<file path="src/rtl/luna_alu_pkg.sv">
// Shared types and constants for the Luna 16-bit ALU.
// Optional overflow flag is enabled with LUNA_ALU_OVERFLOW_EN.
package luna_alu_pkg;

    localparam int unsigned ALU_WIDTH = 16;

    typedef enum logic [1:0] {
        ALU_AND = 2'd0,
        ALU_OR  = 2'd1,
        ALU_ADD = 2'd2,
        ALU_SUB = 2'd3
    } alu_op_e;

    localparam logic [ALU_WIDTH-1:0] ALU_RESULT_RST = '0;

    // Signed overflow from operand/result sign bits; SUB compares against the
    // un-inverted Y sign, so the "signs equal" test flips for subtraction.
    function automatic logic alu_signed_ovf(input alu_op_e op, input logic a_msb,
                                            input logic b_msb, input logic r_msb);
        logic ovf;
        ovf = 1'b0;
        unique case (op)
            ALU_ADD: ovf = (a_msb == b_msb) && (r_msb != a_msb);
            ALU_SUB: ovf = (a_msb != b_msb) && (r_msb != a_msb);
            default: ovf = 1'b0;
        endcase
        return ovf;
    endfunction

endpackage

</file>
<file path="src/rtl/luna_alu_func.sv">
// Combinational ALU function path: operand zeroing, operation select, output negation.
// Produces the overflow bit only when LUNA_ALU_OVERFLOW_EN is defined.
module luna_alu_func
    import luna_alu_pkg::*;
(
    input  logic [ALU_WIDTH-1:0] x_i,
    input  logic [ALU_WIDTH-1:0] y_i,
    input  logic                 zero_x_i,
    input  logic                 zero_y_i,
    input  logic                 negate_i,
    input  logic [1:0]           op_i,
`ifdef LUNA_ALU_OVERFLOW_EN
    output logic                 ovf_o,
`endif
    output logic [ALU_WIDTH-1:0] d_o
);

    alu_op_e              op;
    logic [ALU_WIDTH-1:0] xe;
    logic [ALU_WIDTH-1:0] ye;
    logic [ALU_WIDTH-1:0] r;

    assign op = alu_op_e'(op_i);
    assign xe = zero_x_i ? '0 : x_i;
    assign ye = zero_y_i ? '0 : y_i;

    // Carry-out is intentionally dropped: arithmetic wraps modulo 2^16.
    always_comb begin
        r = '0;
        unique case (op)
            ALU_AND: r = xe & ye;
            ALU_OR:  r = xe | ye;
            ALU_ADD: r = xe + ye;
            ALU_SUB: r = xe + (~ye) + {{(ALU_WIDTH-1){1'b0}}, 1'b1};
            default: r = '0;
        endcase
    end

    assign d_o = negate_i ? ~r : r;

`ifdef LUNA_ALU_OVERFLOW_EN
    // Evaluated on r, before the optional inversion.
    assign ovf_o = alu_signed_ovf(op, xe[ALU_WIDTH-1], ye[ALU_WIDTH-1], r[ALU_WIDTH-1]);
`endif

endmodule

</file>
<file path="src/rtl/luna_alu.sv">
// Registered 16-bit Luna ALU: result register plus zero/negative flags.
// Define LUNA_ALU_OVERFLOW_EN to add the registered is_overflow output.
module luna_alu
    import luna_alu_pkg::*;
(
    input  logic                 clk,
    input  logic                 rst_n,
    input  logic [ALU_WIDTH-1:0] x,
    input  logic [ALU_WIDTH-1:0] y,
    input  logic                 zero_x,
    input  logic                 zero_y,
    input  logic                 negate_output,
    input  logic [1:0]           opcode,
    output logic [ALU_WIDTH-1:0] output_result,
    output logic                 is_zero,
`ifdef LUNA_ALU_OVERFLOW_EN
    output logic                 is_overflow,
`endif
    output logic                 is_negative
);

    logic [ALU_WIDTH-1:0] result_d;
    logic [ALU_WIDTH-1:0] result_q;

`ifdef LUNA_ALU_OVERFLOW_EN
    logic overflow_d;
    logic overflow_q;
`endif

    luna_alu_func u_func (
        .x_i      (x),
        .y_i      (y),
        .zero_x_i (zero_x),
        .zero_y_i (zero_y),
        .negate_i (negate_output),
        .op_i     (opcode),
`ifdef LUNA_ALU_OVERFLOW_EN
        .ovf_o    (overflow_d),
`endif
        .d_o      (result_d)
    );

    always_ff @(posedge clk or negedge rst_n) begin
        if (!rst_n) begin
            result_q <= ALU_RESULT_RST;
        end else begin
            result_q <= result_d;
        end
    end

`ifdef LUNA_ALU_OVERFLOW_EN
    always_ff @(posedge clk or negedge rst_n) begin
        if (!rst_n) begin
            overflow_q <= 1'b0;
        end else begin
            overflow_q <= overflow_d;
        end
    end

    assign is_overflow = overflow_q;
`endif

    // Flags come from the registered value so they always match output_result.
    assign output_result = result_q;
    assign is_zero       = (result_q == '0);
    assign is_negative   = result_q[ALU_WIDTH-1];

endmodule

</file>
<file path="config.mk">
export PLATFORM = ihp-sg13g2
export DESIGN_NAME = luna_alu
export DESIGN_NICKNAME = d
export VERILOG_FILES = /design/src/rtl/luna_alu_pkg.sv /design/src/rtl/luna_alu_func.sv /design/src/rtl/luna_alu.sv
export SDC_FILE = /design/constraint.sdc
export NUM_CORES = 1
export LEC_CHECK = 0
export ABC_AREA = 1
export BUFFER_PORTS_ARGS = -buffer_cell sg13g2_buf_2
export CAP_MARGIN = 20
export CORE_MARGIN = 30
export CORE_UTILIZATION = 57
export DETAILED_ROUTE_END_ITERATION = 10
export PLACE_DENSITY = 0.84
export SYNTH_ARGS = -nofsm -noshare
export SYNTH_HDL_FRONTEND = slang
export SYNTH_SLANG_ARGS = --single-unit
export TNS_END_PERCENT = 100
</file>
<file path="constraint.sdc">
create_clock -name clk -period 1.87 [get_ports clk]
set_input_delay 0.0935 -clock clk [delete_from_list [all_inputs] [get_ports clk]]
set_output_delay 0.0935 -clock clk [all_outputs]
set_load 0.005 [all_outputs]
</file>
==> reports/summary.txt, run 1 <==
status -> completed
root buffer cell -> buf_4
Site Rows -> 22
CTS buffer count -> 5
Final WS setup -> 0.0816 ns
Metal3 Wirelength -> 4.09 mm
initial core utilization -> 0.577
Max Transition Viols Final -> 0
Sequential Power Share -> 0.484
pins over their fanout limit -> 0
Lkg Pwr -> 142 nW
Core Area -> 6910 µm²
final setup TNS -> 0 ns
switching power share of the total -> 0.285
Metal2 Resource Use GR -> 0.178
crit end category -> flop
sequential area share after synthesis -> 0.197
HP Class -> in2async
Hold Fails Final Rpt -> 0
number of vias per cell -> 5.61
max reg flops -> 16
Die H -> 144 µm
Setup CP Type -> in2reg
dpl hpwl -> 8.73 mm
Total GRT Usage -> 0.0659
Area Growth Syn to Fin -> 27.8%
setup violators final -> 0
DP Area -> 4820 µm²
max cap viols -> 0
Slew @ Worst Pin -> 0.209 ns
Final Instance Area -> 5090 µm²
TritonRoute pass-1 iters -> 5
maximum number of pins on one net before global-route repair -> 9
# DRC -> 0
synth unique cells -> 27
share of layout cells above drive strength 1 -> 0.251
PD cells -> 221 nW/µm²
Post-Place Worst Slack -> -0.0628 ns
syn avg cell area -> 10.5 µm²
final wirelength -> 10.4 mm
GP Congestion -> 0.511
Critical Path Fanout Max -> 3
initial antenna violation count -> 0
critical path arrival -> 1.85 ns
drt initial violations -> 208
fin crit share -> 0.956
Post-Syn Instances -> 381
I/O pin count -> 57
I/O Buffers -> 56
post-layout util -> 0.738
Metal3 usage -> 0.0953
Max Root-Sink Buffers -> 2
# H-tree levels -> 2
Die ar. -> 20600 µm²
tap cell count -> 0
die width -> 144 µm
Int Pwr -> 0.804 mW
# diodes -> 0
Yosys reg bits -> 16
Synth Warn # -> 1
Remaining Overflow, GRT -> 0
Metal4 wire len -> 733 µm
first-pass GRT wire length -> 15.5 mm
clock network power share -> 0.145
Clock Pin Slew Worst Setup and Hold Paths -> 0.03 ns
Layout Nets -> 547
clock sink total -> 16
DR WL/cell -> 20.6 µm
Most Crowded Layer GR -> Metal2
commonest register cell after synthesis -> dfrbpq_1
Via Count -> 2837
WP data required -> 1.93 ns
TritonCTS clock tree -> built
maximum clock frequency -> 0.559 GHz
combinational fraction of design power -> 0.371
Slew HR -> 0.917
Global Route Metal4 Usage -> 0
CP Launch Type -> input port
worst hold slack -> 0.104 ns
syn nets -> 420
Net Sw Power -> 0.321 mW
vias in the first global route -> 2556
Mapped Area -> 3980 µm²
Metal2 wire length -> 5.62 mm
maximum vdd ir drop -> 5440 µV
post-route ant nets -> 0
final period demand of the worst path -> 1.79 ns
synth_stat cells (all sizes together), types with 4 or more instances:
library cell    n  area, µm²
a21oi          34        308
a22oi           7       75.9
buf             9       74.4
dfrbpq         16        784
inv            51        298
nand2         100        864
nand2b          4       41.7
nand3          45        408
nor2           42        323
nor2b          11        107
nor3            8       87.1
nor4            4       43.5
o21ai          28        254
xnor2          19        276
cells by family after synthesis:
group / share of synthesized area
AOI/OAI and AO/OA: 0.164
xor gates and xnor gates: 0.0692
buffers and inverters: 0.0934
and+or+nand+nor: 0.477
DFF: 0.197
worst paths after layout:
path                                from                     endpoint  slack (ns)  cells after the start
setup / recovery                    x[2]  output_result[15]$_DFF_PN0_        0.08                     25
hold / removal                     rst_n   output_result[2]$_DFF_PN0_        0.10                      1
max in group asynchronous          rst_n  output_result[12]$_DFF_PN0_        1.31                      3
min in group clk           negate_output   output_result[8]$_DFF_PN0_        0.13                      2
layout by cell type (no fill, tap or decap), drive strengths merged:
| cell | n |
|---|---|
| nor3 | 8 |
| a21oi | 34 |
| nor2b | 11 |
| xnor2 | 19 |
| nand4 | 1 |
| dfrbpq | 16 |
| nor2 | 42 |
| o21ai | 28 |
| nand3 | 45 |
| nor4 | 4 |
| a221oi | 1 |
| and4 | 1 |
| a22oi | 7 |
| inv | 51 |
| nand2 | 100 |
| buf | 134 |
| nand2b | 4 |
power groups by stage:
| stage | logic (mW) | clock network (mW) | registers (mW) |
|---|---|---|---|
| floorplan | 0.233 | 0 | 0.549 |
| global placement | 0.384 | 0 | 0.546 |
| detailed placement | 0.397 | 0 | 0.549 |
| CTS | 0.398 | 0.168 | 0.545 |
| global route | 0.461 | 0.179 | 0.549 |
| finish | 0.417 | 0.163 | 0.545 |
area by class of cell:
cell class / count / area, µm²
Clock buffer: 5 / 72.6
Multi-Input combinational cell: 305 / 2870
Inverter: 51 / 301
Timing Repair Buffer: 129 / 1070
Fill cell: 363 / 1810
Sequential cell: 16 / 784
repair_timing:
action | in CTS | in global routing
resized for setup | 0 | 17
endpoints found under the hold margin | 0 | 0
setup buffers | 0 | 18
setup endpoints to repair | 0 | 5
hold buffers | 0 | 0
metal layers:
metal,part of all wire,vias to the layer above
Metal5,0,-
Metal3,0.39,123
Metal2,0.54,1208
Metal4,0.070,0
Metal1,-,1506
critical path, cell delays in order:
cell and delay, ns:
buf_2 0.06, inv_2 0.04, o21ai_1 0.16, nand2_2 0.11, inv_2 0.04, o21ai_1 0.08
nand2_2 0.07, nand2_2 0.05, o21ai_1 0.14, nand2_2 0.09, nand2_2 0.05, nand3_1 0.09
nand2_2 0.06, nand2_2 0.06, nand2_2 0.04, nand2_2 0.07, nand2_2 0.04, nand3_1 0.11
nand3_1 0.07, nand2_1 0.08, nor2_2 0.07, nor2b_2 0.04, nand2_2 0.04, nand2_1 0.05
nand2_1 0.04
stage by stage:
step / power [mW] / cells
floorplan: 0.782 / 381
global placement: 0.930 / 483
detailed placement: 0.945 / 483
CTS: 1.11 / 488
global route: 1.19 / 506
finish: 1.13 / 506
(Power assumes the default switching activity.)
==> inputs of run 2 (changes only) <==
--- a/config.mk
+++ b/config.mk
@@ -7,11 +7,10 @@
 export LEC_CHECK = 0
 export ABC_AREA = 1
 export BUFFER_PORTS_ARGS = -buffer_cell sg13g2_buf_2
-export CAP_MARGIN = 20
 export CORE_MARGIN = 30
-export CORE_UTILIZATION = 57
+export CORE_UTILIZATION = 62
 export DETAILED_ROUTE_END_ITERATION = 10
-export PLACE_DENSITY = 0.84
+export PLACE_DENSITY = 0.91
 export SYNTH_ARGS = -nofsm -noshare
 export SYNTH_HDL_FRONTEND = slang
 export SYNTH_SLANG_ARGS = --single-unit
==> constraint.sdc (replaced) <==
create_clock -name clk -period 2.3 [get_ports clk]
set_input_delay 0.115 -clock clk [delete_from_list [all_inputs] [get_ports clk]]
set_output_delay 0.115 -clock clk [all_outputs]
set_load 0.005 [all_outputs]
==> run 2 against run 1 <==
Effect of this change: combinational power fell by 27%; design area fell by 10%; via count is 9.2% lower; sequential cell count unchanged; hold slack better by 0.022 ns; count of clock-buffer cells in the layout unchanged; cell count is 12% lower; die area shrank 4.7%; setup slack better by 0.30 ns; global-route usage shrank 0.15 points.
==> reports/summary.txt, run 2 (synthesis results as in run 1) <==
drt initial violations -> 183 (-12%)
CP Launch Type -> input port
Fillers -> 353 (-2.8%)
die width -> 140 µm (-2.4%)
fin crit share -> 0.835
post-CTS sizing -> 0 (unchanged)
# diodes -> 0 (unchanged)
setup violators final -> 0 (unchanged)
max reg flops -> 16 (unchanged)
Layout Nets -> 485 (-11%)
Max Root-Sink Buffers -> 2 (unchanged)
Die H -> 140 µm (-2.4%)
# DRC -> 0 (unchanged)
Core Area -> 6330 µm² (-8.4%)
Slew HR -> 0.876 (-0.0402)
Lkg Pwr -> 129 nW (-8.8%)
Metal3 Wirelength -> 3.83 mm (-6.3%)
Post-Place Worst Slack -> 0.204 ns (+0.267 ns)
vias in the first global route -> 2429 (-5.0%)
Final WS setup -> 0.381 ns (+0.299 ns)
pins over their fanout limit -> 0 (unchanged)
DR WL/cell -> 21.2 µm (+2.7%)
Power, Total -> 0.879 mW (-22%)
final wirelength -> 9.41 mm (-9.9%)
HP Class -> in2async
Metal4 wire len -> 590 µm (-20%)
Die ar. -> 19600 µm² (-4.7%)
Worst path max stage delay -> 0.19 ns (+0.03 ns)
DP Area -> 4500 µm² (-6.6%)
max cap viols -> 0 (unchanged)
Area Growth Syn to Fin -> 14.8%
PD cells -> 192 nW/µm² (-13%)
worst hold slack -> 0.126 ns (+0.0221 ns)
Final Instance Count excl. Fillers -> 444 (-12%)
maximum clock frequency -> 0.521 GHz
initial core utilization -> 0.630 (+0.0530)
Metal2 wire length -> 4.99 mm (-11%)
unrepaired setup endpoints after global routing -> no
final setup TNS -> 0 ns (unchanged)
Cell Chain, Critical Path -> buf_2 -> inv_4 -> buf_1 -> buf_1 -> nand3_1 -> nand2_1 -> nand2_1 -> nand2_2 -> nand2_2 -> nand2_2 -> nand2_2 -> nand2_2 -> nand2_2 -> nand2_2 -> nand2_2 -> nand2_2 -> nand2_2 -> nand2_2 -> nand3_1 -> nand3_1 -> nand3_1 -> nand2_1 -> nand2_1 -> nand2_1
status -> completed
Slew @ Worst Pin -> 0.310 ns (+0.101 ns)
tap cell count -> 0 (unchanged)
initial antenna violation count -> 0 (unchanged)
buffer and inverter count on the worst path -> 4 (+1)
I/O pin count -> 57 (unchanged)
Setup CP Type -> in2reg
maximum vdd ir drop -> 1420 µV (-74%)
CTS buffer count -> 5 (unchanged)
number of vias per cell -> 5.80 (+3.5%)
total stage count of the critical path -> 24 (-4.0%)
Total GRT Usage -> 0.0644 (-0.00150)
first-pass GRT wire length -> 14.7 mm (-5.2%)
clock sink total -> 16 (unchanged)
GP Congestion -> 0.524 (+2.4%)
critical path's slowest cell -> buf_1
maximum number of pins on one net before global-route repair -> 9 (unchanged)
Setup Buffers After CTS -> 0 (unchanged)
post-layout util -> 0.723 (-0.0146)
most frequent CP cell -> nand2_2
Setup crit start -> zero_x
final period demand of the worst path -> 1.92 ns
post-route ant nets -> 0 (unchanged)
Remaining Overflow, GRT -> 0 (unchanged)
Clock Pin Slew Worst Setup and Hold Paths -> 0.03 ns (about the same)
# H-tree levels -> 2 (unchanged)
Hold Buf Count CTS -> 0 (unchanged)
Hold Fails Final Rpt -> 0 (unchanged)
root buffer cell -> buf_4
DP Cell Count -> 439 (-9.1%)
Via Count -> 2577 (-9.2%)
Critical Path Fanout Max -> 8 (+5)
Max Transition Viols Final -> 0 (unchanged)
share of layout cells above drive strength 1 -> 0.255 (+0.00352)
cell family with most CP delay -> simple AND/OR/NAND/NOR gates
crit end category -> flop
crit path to -> output_result[15]$_DFF_PN0_
WP data required -> 2.36 ns (+0.43 ns)
TritonRoute pass-1 iters -> 4 (-1)
dpl hpwl -> 8.13 mm (-6.9%)
TritonCTS clock tree -> built
I/O Buffers -> 56 (unchanged)
most common cell after layout, fill and taps aside -> nand2_1
Site Rows -> 21 (-4.5%)
Final Instance Area -> 4570 µm² (-10%)
critical path arrival -> 1.98 ns (+0.13 ns)
most frequent cells in the layout -> nand2_1 (62), buf_2 (57), inv_1 (48)
run 2: cell types whose count changed in the layout (fill, tap and decap cells not counted):
cell	before	now
buf_4	7	5
nor2_2	9	5
nand2_2	43	38
inv_1	46	48
buf_1	70	10
inv_2	3	1
nand2_1	57	62
buf_8	1	0
a21oi_2	1	0
nor2_1	33	37
buf_2	56	57
a21oi_1	33	34
run 2: final cells by class:
class / count / area (µm²) / share of cell area
Inverter: 51 / 298 / 0.0651
Clock buffer: 5 / 72.6 / 0.0159
Multi-Input combinational cell: 305 / 2830 / 0.619
Timing Repair Buffer: 67 / 590 / 0.129
Sequential cell: 16 / 784 / 0.171
run 2: worst min-delay path by stage:
stage,endpoint,startpoint,cells past startpoint
after detailed placement,output_result[1]$_DFF_PN0_,rst_n,1
after global routing,output_result[2]$_DFF_PN0_,rst_n,1
after floorplan,output_result[0]$_DFF_PN0_,rst_n,0
after CTS,output_result[7]$_DFF_PN0_,rst_n,1
final,output_result[2]$_DFF_PN0_,rst_n,1
after global placement,output_result[2]$_DFF_PN0_,rst_n,1
run 2: per-layer routing:
layer   up-vias  GRT usage  share of wire
Metal5        -          0              0
Metal4        0          0          0.063
Metal1     1377          -              -
Metal2     1092      0.176           0.53
Metal3      108     0.0914           0.41
run 2: report_power, final:
part / switching (mW) / internal, mW
logic: 0.180 / 0.125
clock network: 0.0527 / 0.0793
registers: 0.0133 / 0.429
total: 0.246 / 0.633
